<file path="src/rtl/rom_ctrl_pkg.sv">
// rtl/rom_ctrl_pkg.sv - shared types and sizing for the ROM frame reader
package rom_ctrl_pkg;

  localparam int ADDR_W_DEF = 4;
  localparam int DATA_W_DEF = 8;
  localparam int FIFO_DEPTH = 2;

  typedef enum logic [1:0] {
    IDLE  = 2'd0,
    READ  = 2'd1,
    DRAIN = 2'd2,
    DONE  = 2'd3
  } state_t;

endpackage

</file>
<file path="src/rtl/rom_frame_reader_if.sv">
// rtl/rom_frame_reader_if.sv - output word stream between frame reader and consumer
interface rom_frame_reader_if #(
  parameter int DATA_W = 8
) ();

  logic [DATA_W-1:0] out_data;
  logic              out_valid;
  logic              out_ready;

  modport master (
    output out_data,
    output out_valid,
    input  out_ready
  );

  modport slave (
    input  out_data,
    input  out_valid,
    output out_ready
  );

endinterface

</file>
<file path="src/rtl/sync_fifo2.sv">
// rtl/sync_fifo2.sv - 2-entry synchronous skid FIFO with flush
module sync_fifo2
  import rom_ctrl_pkg::*;
#(
  parameter int DATA_W = 8
) (
  input  logic              clk,
  input  logic              rst_n,
  input  logic              push,
  input  logic              pop,
  input  logic              flush,
  input  logic [DATA_W-1:0] push_data,
  output logic [DATA_W-1:0] head_data,
  output logic [1:0]        count
);

  localparam logic [1:0] FULL = 2'(FIFO_DEPTH);

  logic [DATA_W-1:0] mem [FIFO_DEPTH];
  logic              wr_ptr;
  logic              rd_ptr;
  logic              do_push;
  logic              do_pop;

  // A push into a full FIFO is allowed only when the head leaves the same cycle.
  assign do_pop  = pop && (count != 2'd0);
  assign do_push = push && ((count != FULL) || do_pop);

  always_ff @(posedge clk) begin
    if (!rst_n) begin
      mem[0] <= '0;
      mem[1] <= '0;
      wr_ptr <= 1'b0;
      rd_ptr <= 1'b0;
      count  <= 2'd0;
    end else if (flush) begin
      wr_ptr <= 1'b0;
      rd_ptr <= 1'b0;
      count  <= 2'd0;
    end else begin
      if (do_push) begin
        mem[wr_ptr] <= push_data;
        wr_ptr      <= ~wr_ptr;
      end
      if (do_pop) begin
        rd_ptr <= ~rd_ptr;
      end
      count <= count + 2'(do_push) - 2'(do_pop);
    end
  end

  assign head_data = mem[rd_ptr];

endmodule

</file>
<file path="src/rtl/rom_frame_reader.sv">
// rtl/rom_frame_reader.sv - reads a run of ROM words and streams them out
// through a 2-entry skid buffer that absorbs ROM latency and back-pressure.
module rom_frame_reader
  import rom_ctrl_pkg::*;
#(
  parameter int ADDR_W = ADDR_W_DEF,
  parameter int DATA_W = DATA_W_DEF
) (
  input  logic                     clk,
  input  logic                     rst_n,
  input  logic                     start_sig,
  input  logic                     abort_sig,
  input  logic [ADDR_W-1:0]        start_addr,
  input  logic [ADDR_W-1:0]        len_m1,
  output logic [ADDR_W-1:0]        rom_addr,
  input  logic [DATA_W-1:0]        rom_data,
  rom_frame_reader_if.master       strm,
  output logic                     busy_sig,
  output logic                     done_sig
);

  state_t            state;
  state_t            state_next;
  logic [ADDR_W-1:0] addr_q;
  logic [ADDR_W-1:0] last_addr;
  logic [ADDR_W-1:0] len_q;
  logic [ADDR_W-1:0] issue_cnt;
  logic [ADDR_W-1:0] beat_cnt;
  logic              rd_pend;

  logic [1:0]        fifo_count;
  logic [DATA_W-1:0] fifo_head;
  logic              pop;
  logic              accept;
  logic              issue;
  logic              flush;
  logic              room;

  assign pop = strm.out_valid && strm.out_ready;

  // Words held plus word in flight, after this cycle's pop, must stay below two.
  assign room = ({1'b0, fifo_count} + {2'b00, rd_pend}) < (3'd2 + {2'b00, pop});

  always_comb begin
    state_next = state;
    accept     = 1'b0;
    issue      = 1'b0;
    flush      = 1'b0;
    case (state)
      IDLE: begin
        if (start_sig && !abort_sig) begin
          accept     = 1'b1;
          state_next = READ;
        end
      end
      READ: begin
        if (abort_sig) begin
          flush      = 1'b1;
          state_next = IDLE;
        end else if (room) begin
          issue = 1'b1;
          if (issue_cnt == len_q) begin
            state_next = DRAIN;
          end
        end
      end
      DRAIN: begin
        if (abort_sig) begin
          flush      = 1'b1;
          state_next = IDLE;
        end else if (pop && (beat_cnt == len_q)) begin
          state_next = DONE;
        end
      end
      DONE: begin
        flush      = abort_sig;
        state_next = IDLE;
      end
      default: state_next = IDLE;
    endcase
  end

  always_ff @(posedge clk) begin
    if (!rst_n) begin
      state     <= IDLE;
      addr_q    <= '0;
      last_addr <= '0;
      len_q     <= '0;
      issue_cnt <= '0;
      beat_cnt  <= '0;
      rd_pend   <= 1'b0;
    end else begin
      state   <= state_next;
      rd_pend <= issue;
      if (accept) begin
        addr_q    <= start_addr;
        len_q     <= len_m1;
        issue_cnt <= '0;
        beat_cnt  <= '0;
      end else begin
        if (issue) begin
          addr_q    <= addr_q + ADDR_W'(1);
          last_addr <= addr_q;
          issue_cnt <= issue_cnt + ADDR_W'(1);
        end
        if (pop && ((state == READ) || (state == DRAIN))) begin
          beat_cnt <= beat_cnt + ADDR_W'(1);
        end
      end
    end
  end

  // The ROM sees the new address only on issue cycles; otherwise it re-reads the last one.
  assign rom_addr = issue ? addr_q : last_addr;

  sync_fifo2 #(
    .DATA_W (DATA_W)
  ) u_fifo (
    .clk       (clk),
    .rst_n     (rst_n),
    .push      (rd_pend),
    .pop       (pop),
    .flush     (flush),
    .push_data (rom_data),
    .head_data (fifo_head),
    .count     (fifo_count)
  );

  assign strm.out_valid = (fifo_count != 2'd0);
  assign strm.out_data  = fifo_head;
  assign busy_sig       = (state != IDLE);
  assign done_sig       = (state == DONE);

endmodule

</file>
<file path="src/flat_wrapper.sv">
// flat-port wrapper written by rule: the top's interface ports become plain ports
module rom_frame_reader_flat import rom_ctrl_pkg::*;
#(
  parameter int ADDR_W = ADDR_W_DEF,
  parameter int DATA_W = DATA_W_DEF
)
  (clk, rst_n, start_sig, abort_sig, start_addr, len_m1, rom_addr, rom_data, busy_sig, done_sig, strm_out_data, strm_out_valid, strm_out_ready);
  rom_frame_reader_if #(.DATA_W(DATA_W)) strm_i ();
  input  logic clk;
  input  logic rst_n;
  input  logic start_sig;
  input  logic abort_sig;
  input  logic [ADDR_W-1:0] start_addr;
  input  logic [ADDR_W-1:0] len_m1;
  output logic [ADDR_W-1:0] rom_addr;
  input  logic [DATA_W-1:0] rom_data;
  output logic busy_sig;
  output logic done_sig;
  output wire logic [$bits(strm_i.out_data)-1:0] strm_out_data;
  output wire logic [$bits(strm_i.out_valid)-1:0] strm_out_valid;
  input wire logic [$bits(strm_i.out_ready)-1:0] strm_out_ready;
  assign strm_out_data = strm_i.out_data;
  assign strm_out_valid = strm_i.out_valid;
  assign strm_i.out_ready = strm_out_ready;
  rom_frame_reader #(.ADDR_W(ADDR_W), .DATA_W(DATA_W)) u_core (.clk(clk), .rst_n(rst_n), .start_sig(start_sig), .abort_sig(abort_sig), .start_addr(start_addr), .len_m1(len_m1), .rom_addr(rom_addr), .rom_data(rom_data), .strm(strm_i), .busy_sig(busy_sig), .done_sig(done_sig));
endmodule
</file>
<file path="config.mk">
export PLATFORM = ihp-sg13g2
export DESIGN_NAME = rom_frame_reader_flat
export DESIGN_NICKNAME = d
export VERILOG_FILES = /design/src/rtl/rom_ctrl_pkg.sv /design/src/rtl/rom_frame_reader_if.sv /design/src/rtl/sync_fifo2.sv /design/src/rtl/rom_frame_reader.sv /design/src/flat_wrapper.sv
export SDC_FILE = /design/constraint.sdc
export NUM_CORES = 1
export LEC_CHECK = 0
export BUFFER_PORTS_ARGS = -buffer_cell sg13g2_buf_4
export CAP_MARGIN = 15
export CORE_ASPECT_RATIO = 0.7
export CORE_MARGIN = 24
export CORE_UTILIZATION = 53
export DETAILED_ROUTE_END_ITERATION = 6
export HOLD_SLACK_MARGIN = 0.12
export PLACE_DENSITY = 0.77
export SYNTH_ARGS = -nofsm -noshare
export SYNTH_HDL_FRONTEND = slang
export SYNTH_SLANG_ARGS = --single-unit
</file>
<file path="constraint.sdc">
create_clock -name clk -period 2.2 [get_ports clk]
set_input_delay 0.22 -clock clk [delete_from_list [all_inputs] [get_ports clk]]
set_output_delay 0.22 -clock clk [all_outputs]
set_load 0.05 [all_outputs]
</file>
## Word-level counts from Yosys, hierarchy flattened

Memory sizes are Yosys's and may differ from the RTL's. A register that Yosys moved wholly into a read port is not among the register bits.
Cells that the tools add are included.

- Bits in registers: 27
- Bits in writable memories: 16
- Output and inout bits: 15
- Logic and storage cells: 77
- Memories: 1

- $add $sub $neg: 7
- Magnitude comparators: 1
- Eq/ne operators: 10
- Multiplexer cells: 27
- Bitwise gates (word level): 3
- Reductions and logical operators: 18

Memory list:

| memory | depth | width | read ports | clocked after Yosys merged registers in | write ports | line | text |
|---|---|---|---|---|---|---|---|
| u_core.u_fifo.mem | 2 | 8 | 1 | 1 | 2 | sync_fifo2.sv:19 | `logic [DATA_W-1:0] mem [FIFO_DEPTH];` |

Operators by type and width:

| operator | count |
|---|---|
| 1-bit 2-to-1 mux | 15 |
| 4-bit by 1-bit adder with 4-bit output, second input constant | 3 |
| 2-bit 2-to-1 mux | 6 |
| 4-bit 2-to-1 mux | 3 |
| 3-bit by 2-bit != test with 1-bit output, second input constant | 3 |
| 4-bit == test | 2 |
| 8-bit 2-to-1 mux | 1 |
| 2-bit one-hot mux with 4 select lines | 1 |
| 8-bit OR reduction | 1 |
| 1-bit logical AND | 6 |
| 2-bit nonzero test | 3 |
| 2-bit OR reduction | 3 |
| 2-bit == test, second input constant | 2 |
| 4-bit AND reduction | 1 |
| 2-bit by 1-bit adder with 3-bit output | 1 |
| 2-bit by 1-bit adder with 3-bit output, first input constant | 1 |
| 3-bit less-than comparator | 1 |
| 1-bit NOT | 3 |
| 2-bit by 1-bit adder with 2-bit output | 1 |
| 2-bit by 1-bit == test with 1-bit output, second input constant | 1 |
| 2-bit zero test | 1 |
| 1-bit logical OR | 2 |
| 2-bit by 1-bit != test with 1-bit output, second input constant | 1 |
| 2-bit != test, second input constant | 1 |
| other kinds (3) | 3 |

## Longest topological paths before layout

Gate-level depths: netlist of the first run.

- Depth after elaboration: 11
- Gate-level depth with buffers: 7
- Depth with buffers taken out: 6

## Hierarchy

Synthesis of the first run repeated with hierarchy kept, for this count alone.

- Cell total of the unflattened synthesis: 224
- Area, all modules: 4173.1 um2

By module, submodules not included:

| module | instances | cells each | area each (um2) | seq. area each (um2) |
|---|---|---|---|---|
| rom_frame_reader | 1 | 125 | 2211.8 | 1126.7 |
| sync_fifo2 | 1 | 99 | 1961.4 | 1028.8 |

## Least setup slack after synthesis of the first run

Ideal clock, no wire load.

- Kind: register to register
- Start point: register u_core.rd_pend
- End point: register u_core.last_addr[2]
- Setup time: 0.118 ns
- Data arrival time: 1.092 ns
- Data required time: 2.082 ns
- Setup slack: 0.990 ns
- Stages on the path, launching flop included: 7
- Path buffers: 1
- Period minus slack after synthesis: 1.210 ns
- Cell sequence: dfrbpq_1 nor2b_2 o21ai_1 nand3_1 buf_4 mux2_1 and2_1

- Cells in the longest elaborated chain, start to end: 6

Ends and longest elaborated chain:

| what | line | text |
|---|---|---|
| start: declaration | rom_frame_reader.sv:29 | `logic rd_pend;` |
| start signal: assignment | rom_frame_reader.sv:94 | `rd_pend <= issue;` |
| 2-bit by 1-bit adder with 3-bit output | rom_frame_reader.sv:42 | `assign room = ({1'b0, fifo_count} + {2'b00, rd_pend}) < (3'd2 + {2'b00, pop});` |
| 3-bit less-than comparator | rom_frame_reader.sv:42 |  |
| 1-bit 2-to-1 mux | rom_frame_reader.sv:60 | `end else if (room) begin` |
| 1-bit 2-to-1 mux | rom_frame_reader.sv:57 | `if (abort_sig) begin` |
| 1-bit 2-to-1 mux | rom_frame_reader.sv:49 | `case (state)` |
| 4-bit 2-to-1 mux | n/a |  |
| via rom_addr[2] | flat_wrapper.sv:15 | `output logic [ADDR_W-1:0] rom_addr;` |
| end signal: assignment | rom_frame_reader.sv:103 | `last_addr <= addr_q;` |
| end: declaration | rom_frame_reader.sv:25 | `logic [ADDR_W-1:0] last_addr;` |

The timed path passes the listed nets, and every way through them passes these cells.
A chain may end at the register's enable or synchronous reset.

## Final worst setup path of the first run

- Start point: register u_core.rd_pend
- End point: output port rom_addr[1]

- Cells in the longest elaborated chain, start to end: 6

Ends and longest elaborated chain:

| what | line |
|---|---|
| 2-bit by 1-bit adder with 3-bit output | rom_frame_reader.sv:42 |
| 3-bit less-than comparator | rom_frame_reader.sv:42 |
| 1-bit 2-to-1 mux | rom_frame_reader.sv:60 |
| 1-bit 2-to-1 mux | rom_frame_reader.sv:57 |
| 1-bit 2-to-1 mux | rom_frame_reader.sv:49 |
| 4-bit 2-to-1 mux | n/a |
| end: declaration | flat_wrapper.sv:15 |

Every way passes these cells.

==> results of run 1 <==
==> cell usage in the layout, fill, tap and decap left out, types with 3 or more instances in the layout <==
master    Yosys  final
buf_1         5     12
inv_1         7     11
and2_1        6      6
nand3_1       7      7
mux2_1       12     12
nand2b_1      6      6
xor2_1       16     16
nand2_1      43     43
dfrbpq_1     44     44
buf_4         2     44
nor2_1       16     16
nor3_1        3      3
tiehi         1     44
a21oi_1      10     10
xnor2_1       3      3
nand4_1       9      9
o21ai_1      27     27
nand3b_1      3      3
==> logic make-up after synthesis <==
family | after synthesis | share of synthesized area
simple gates | 104 | 0.219
flops | 44 | 0.527
compound gates | 41 | 0.0948
xor+xnor | 19 | 0.0674
buf+inv | 16 | 0.0368
mux | 12 | 0.0532
other cells | 1 | 0.00177
==> layer usage <==
| metal | routed length (µm) | GRT usage |
|---|---|---|
| Metal5 | 14 | 0 |
| Metal4 | 93 | 0 |
| Metal3 | 3210 | 0.0923 |
| Metal2 | 3650 | 0.135 |
==> cell type report <==
type,instances,area share
Tie cell,44,0.0634
Sequential cell,44,0.428
Clock buffer,9,0.0259
Clock inverter,4,0.00432
Timing Repair Buffer,47,0.118
Multi-Input combinational cell,176,0.353
Inverter,7,0.00756
==> metrics by stage <==
step           hold WS, ns  setup slack, ns
4_1_cts              0.132            0.343
5_1_grt              0.126            0.218
6_report             0.143            0.342
2_1_floorplan        0.272            0.990
3_5_place_dp         0.288            0.595
3_3_place_gp         0.283            0.639
==> worst min path at each step <==
stage,start,to,slack (ns)
2_1_floorplan,u_core.u_fifo.mem[0][0],u_core.u_fifo.mem[0][0],0.27
3_3_place_gp,u_core.u_fifo.mem[1][2],u_core.u_fifo.mem[1][2],0.28
3_5_place_dp,u_core.u_fifo.mem[1][5],u_core.u_fifo.mem[1][5],0.29
4_1_cts,rom_data[6],u_core.u_fifo.mem[1][6],0.13
5_1_grt,rom_data[7],u_core.u_fifo.mem[1][7],0.13
6_report,rom_data[6],u_core.u_fifo.mem[1][6],0.14
==> registers in the layout, summed over array words and instances, names as in the netlist, named ones only <==
signal / count
u_core.addr_q: 4
u_core.last_addr: 4
u_core.beat_cnt: 4
u_core.len_q: 4
u_core.u_fifo.count: 2
u_core.u_fifo.mem: 16
u_core.issue_cnt: 4
u_core.state: 2
u_core.u_fifo.wr_ptr: 1
u_core.rd_pend: 1
u_core.u_fifo.rd_ptr: 1
==> report_power, final <==
| part | internal [mW] | total (mW) | switching [mW] |
|---|---|---|---|
| sequential | 1.12 | 1.14 | 0.0204 |
| combinational | 0.0713 | 0.167 | 0.0954 |
| clock | 0.156 | 0.335 | 0.180 |
==> worst reg2reg max path, stage delays in order (launching register included) <==
cell and delay [ns]:
dfrbpq_1 0.22, nor2b_2 0.11, o21ai_1 0.22, nand3_1 0.36, buf_1 0.18, mux2_1 0.17
and2_1 0.09
==> flow_summary.ini, run 1 <==
[status]
outcome = finished, final reports clean

[sta]
setup-violations-final = 0
slew_headroom = 0.843
rsz0062_at_grt = no
max_freq_mhz = 538
tightest_slew_ns = 0.393
final.min_clock_period_ns = 1.86
hold_viol = 0
drv_slew = 0
worst_clock_skew_ns = 0.00557
min_period_over_period = 0.845
setup_tns_ns = 0
drv_fanout = 0

[routing]
vias = 1791
dr.pass1.iters = 4
route.antenna.remaining_nets = 0
vias_per_cell = 5.41
initialDrtViolationCount = 52
wl_mm = 6.97
drc = 0
drt-wirelength-per-cell_um = 21.1

[logic_synthesis]
synth_area_leader_cell = dfrbpq_1
ys_seq_area_frac = 0.527
synth_warnings = 1
synth_cell_type_count = 29
synth_top_area_frac = 0.527
mappedNetlistArea_um2 = 4090
synth.most_common_cell = dfrbpq_1
synth_top_cells_by_count = 44 x dfrbpq_1, 43 x nand2_1, 27 x o21ai_1, 16 x nor2_1, 16 x xor2_1
synth.area.top_cells = dfrbpq_1 53%, nand2_1 7.6%, o21ai_1 6.0%, xor2_1 5.7%, mux2_1 5.3%
syn_avg_cell_area_um2 = 17.3
ys.flop_type = dfrbpq_1
synth-seq-cells = 44
netlist_instances = 237

[power_and_ir_drop]
leakage_nw = 154
power-per-cell-area_nw_per_um2 = 326
irDropWorstVdd_mv = 6.80
power.total_mw = 1.64

[critical_path]
crit_end = rom_addr[1]
crit_arrival_ns = 1.64
critPathTopFamily = simple AND/OR/NAND/NOR gates
end_kind = output port
r2r_end = u_core.last_addr[1]
critPathKind = reg -> out
cp.depth = 6
cpMaxStageDelayCell = nand3_1
critPathLaunchType = flip-flop
cp_max_fo = 7
timing.rr.start = u_core.rd_pend
worstPathCellList = nor2b_2 > o21ai_1 > nand3_1 > buf_1 > mux2_1 > buf_4
ff2ff_setup_slack_ns = 0.73
slowest_delay_ns = 0.36
reg2regPathDepth = 6
crit_path_start = u_core.rd_pend
critical_path_buf_inv_count = 2
critical_path_required_ns = 1.98

[die]
die_x_um = 153
dieArea_um2 = 18600
die_h_um = 122
start_util = 0.575
row_count = 18
pin_count = 36
tap_cells = 0
core_um2 = 7120

[place]
place.gp.congestion = 0.472
placed_cell_area_um2 = 4890
hpwl_mm = 5.57
dp_cells = 318
port_buffers = 35

[global_routing]
grt_pass1_vias = 1901
grt_max_degree = 9
grtUsageTotal = 0.0555
grt_first_pass_wirelength_mm = 11.4
grt_overflow_total = 0
antenna_found_initial = 0

[finish]
diodes = 0
seq_area_um2 = 2160
multi_input_area_um2 = 1780
fin_area_um2 = 5040
final_core_util = 0.708
stdcell_count = 331
fin_nets = 350
layout-drive-gt1-share = 0.148
area_growth_pct = 23.1
num-fill-cells = 348

[clock_tree]
numCtsBuffers = 9
cts_tree = done
cts_buffer_depth = 2
ctsResizeCount = 0
worstSkewPairLatency_ns = 0.24
cts_root_buf = buf_4
cts.sinks = 44
htreeDepth = 3
holdBufCountCts = 0
clk_pin_slew_worst_paths_ns = 0.05
cts_setup_buffers = 0

[job]
maxCapViolCount = 0

[hold_path]
hp-class = in -> reg
hold_depth = 3
Note: power is estimated with default switching activity, not from simulation.
==> run 2: changes to the inputs <==
==> constraint.sdc (replaced) <==
create_clock -name clk -period 1.8 [get_ports clk]
set_input_delay 0.18 -clock clk [delete_from_list [all_inputs] [get_ports clk]]
set_output_delay 0.18 -clock clk [all_outputs]
set_load 0.05 [all_outputs]
==> run 2 against run 1 <==
Against the previous run: highest routed layer is now Metal4; global-route usage about the same; critical path depth is the same; critical endpoint unchanged; register-to-register slack got worse by 0.25 ns; sequential cell count is the same; via count is 0.56% higher.
==> flow_summary.ini, run 2 (synthesis results as in run 1) <==
[critical_path]
cp_max_fo = 6
slowest_delay_ns = 0.23
critPathLaunchType = flip-flop
cpMaxStageDelayCell = o21ai_1
critical_path_required_ns = 1.62
worstPathCellList = nor2b_2 > o21ai_1 > nand3_1 > buf_4 > mux2_1 > buf_4
crit_arrival_ns = 1.35
critPathKind = reg -> out
cp_common_cell = buf_4
end_kind = output port

[sta]
setup_tns_ns = 0
rsz0062_at_grt = no
setup-violations-final = 0
min_period_over_period = 0.848
slew_headroom = 0.852
hold_viol = 0
drv_slew = 0
setup_ws_ns = 0.273
worst_clock_skew_ns = 0.00742
final.min_clock_period_ns = 1.53
tightest_slew_ns = 0.370
drv_fanout = 0
max_freq_mhz = 655

[status]
outcome = finished, final reports clean

[die]
start_util = 0.575
die_x_um = 153
dieArea_um2 = 18600
pin_count = 36
core_um2 = 7120
row_count = 18
die_h_um = 122
tap_cells = 0

[power_and_ir_drop]
pwr-share-comb = 0.112
p_sw_frac = 0.178
clock_power_share = 0.199
seqPwrFrac = 0.689
power.total_mw = 2.02
irDropWorstVdd_mv = 2.25
leakage_nw = 147
power.switching_mw = 0.360
power-per-cell-area_nw_per_um2 = 385
intPower_mw = 1.66

[global_routing]
grtUsageTotal = 0.0551
grt_max_degree = 9
grt_overflow_total = 0
antenna_found_initial = 0
grt_pass1_vias = 1924
grt_first_pass_wirelength_mm = 11.4

[clock_tree]
cts_buffer_depth = 2
worstSkewPairLatency_ns = 0.23
cts.sinks = 44
ctsResizeCount = 0
numCtsBuffers = 9
cts_root_buf = buf_4
cts_tree = done
htreeDepth = 3
clk_pin_slew_worst_paths_ns = 0.05

[finish]
num-fill-cells = 331
stdcell_count = 344
final_common_cell = buf_4
regMostFlops = u_core.u_fifo.mem
largest_reg_flops = 16
fin_nets = 363
layout-drive-gt1-share = 0.148
layout_common_cells = 45 x buf_4, 44 x dfrbpq_1, 44 x tiehi
diodes = 0
area_growth_pct = 28.3

[routing]
dr.pass1.iters = 4
vias_per_cell = 5.24
drt-wirelength-per-cell_um = 20.6
route.antenna.remaining_nets = 0
initialDrtViolationCount = 61
drc = 0
vias = 1801
wl_mm = 7.09

[place]
place.gp.congestion = 0.471
dp_cells = 318
port_buffers = 35
hpwl_mm = 5.58
dp_slack_ns = 0.347

[job]
maxCapViolCount = 0

[hold_path]
hp-class = in -> reg
==> run 2: worst max-delay path, delay by kind of cell, from the launching register on <==
kind	cells	cell delay, ns
simple gates	2	0.25
flops	1	0.22
mux	1	0.16
buf+inv	2	0.26
compound gates	1	0.23
==> run 2: layer usage <==
metal / wire (µm) / vias to the layer above / track usage
Metal3: 3280 / 16 / 0.0932
Metal2: 3750 / 779 / 0.132
Metal5: 0 / - / 0
Metal1: - / 1006 / -
Metal4: 65 / 0 / 0
==> run 2: per-stage QoR <==
stage               hold WS (ns)  utilization  cell area, µm²
floorplan                  0.272            -            4410
global placement           0.282        0.687            4890
detailed placement         0.286        0.687            4890
CTS                        0.120        0.729            5190
global route               0.134        0.738            5250
finish                     0.149        0.738            5250
==> run 2: power by group through the flow <==
stage               Clock [mW]  Combinational (mW)  Sequential [mW]
finish                   0.402               0.226             1.39
floorplan                    0               0.139             1.40
global placement             0               0.202             1.41
CTS                      0.414               0.217             1.39
global route             0.457               0.245             1.39
detailed placement           0               0.205             1.41
==> run 2: worst paths after layout <==
path	from	endpoint	slack (ns)	cells past startpoint
hold reg to reg	u_core.u_fifo.mem[1][0]	u_core.u_fifo.mem[1][0]	0.29	2
setup reg to reg	u_core.rd_pend	u_core.addr_q[3]	0.48	5
hold / removal	start_addr[1]	u_core.addr_q[1]	0.15	3
setup / recovery	u_core.rd_pend	rom_addr[1]	0.27	6
==> run 2: area by class of cell <==
class / count / area (µm²) / area share
Sequential cell: 44 / 2160 / 0.410
Multi-Input combinational cell: 176 / 1780 / 0.339
Timing Repair Buffer: 60 / 807 / 0.154
Tie cell: 44 / 319 / 0.0608
Clock buffer: 9 / 131 / 0.0249
Inverter: 7 / 38.1 / 0.00725
Clock inverter: 4 / 21.8 / 0.00415
==> run 2: timing repair <==
item | CTS | global route
hold buffers | 9 | 3
setup buffers | 0 | 1
setup endpoints to repair | 0 | 4
hold endpoints to repair | 17 | 3
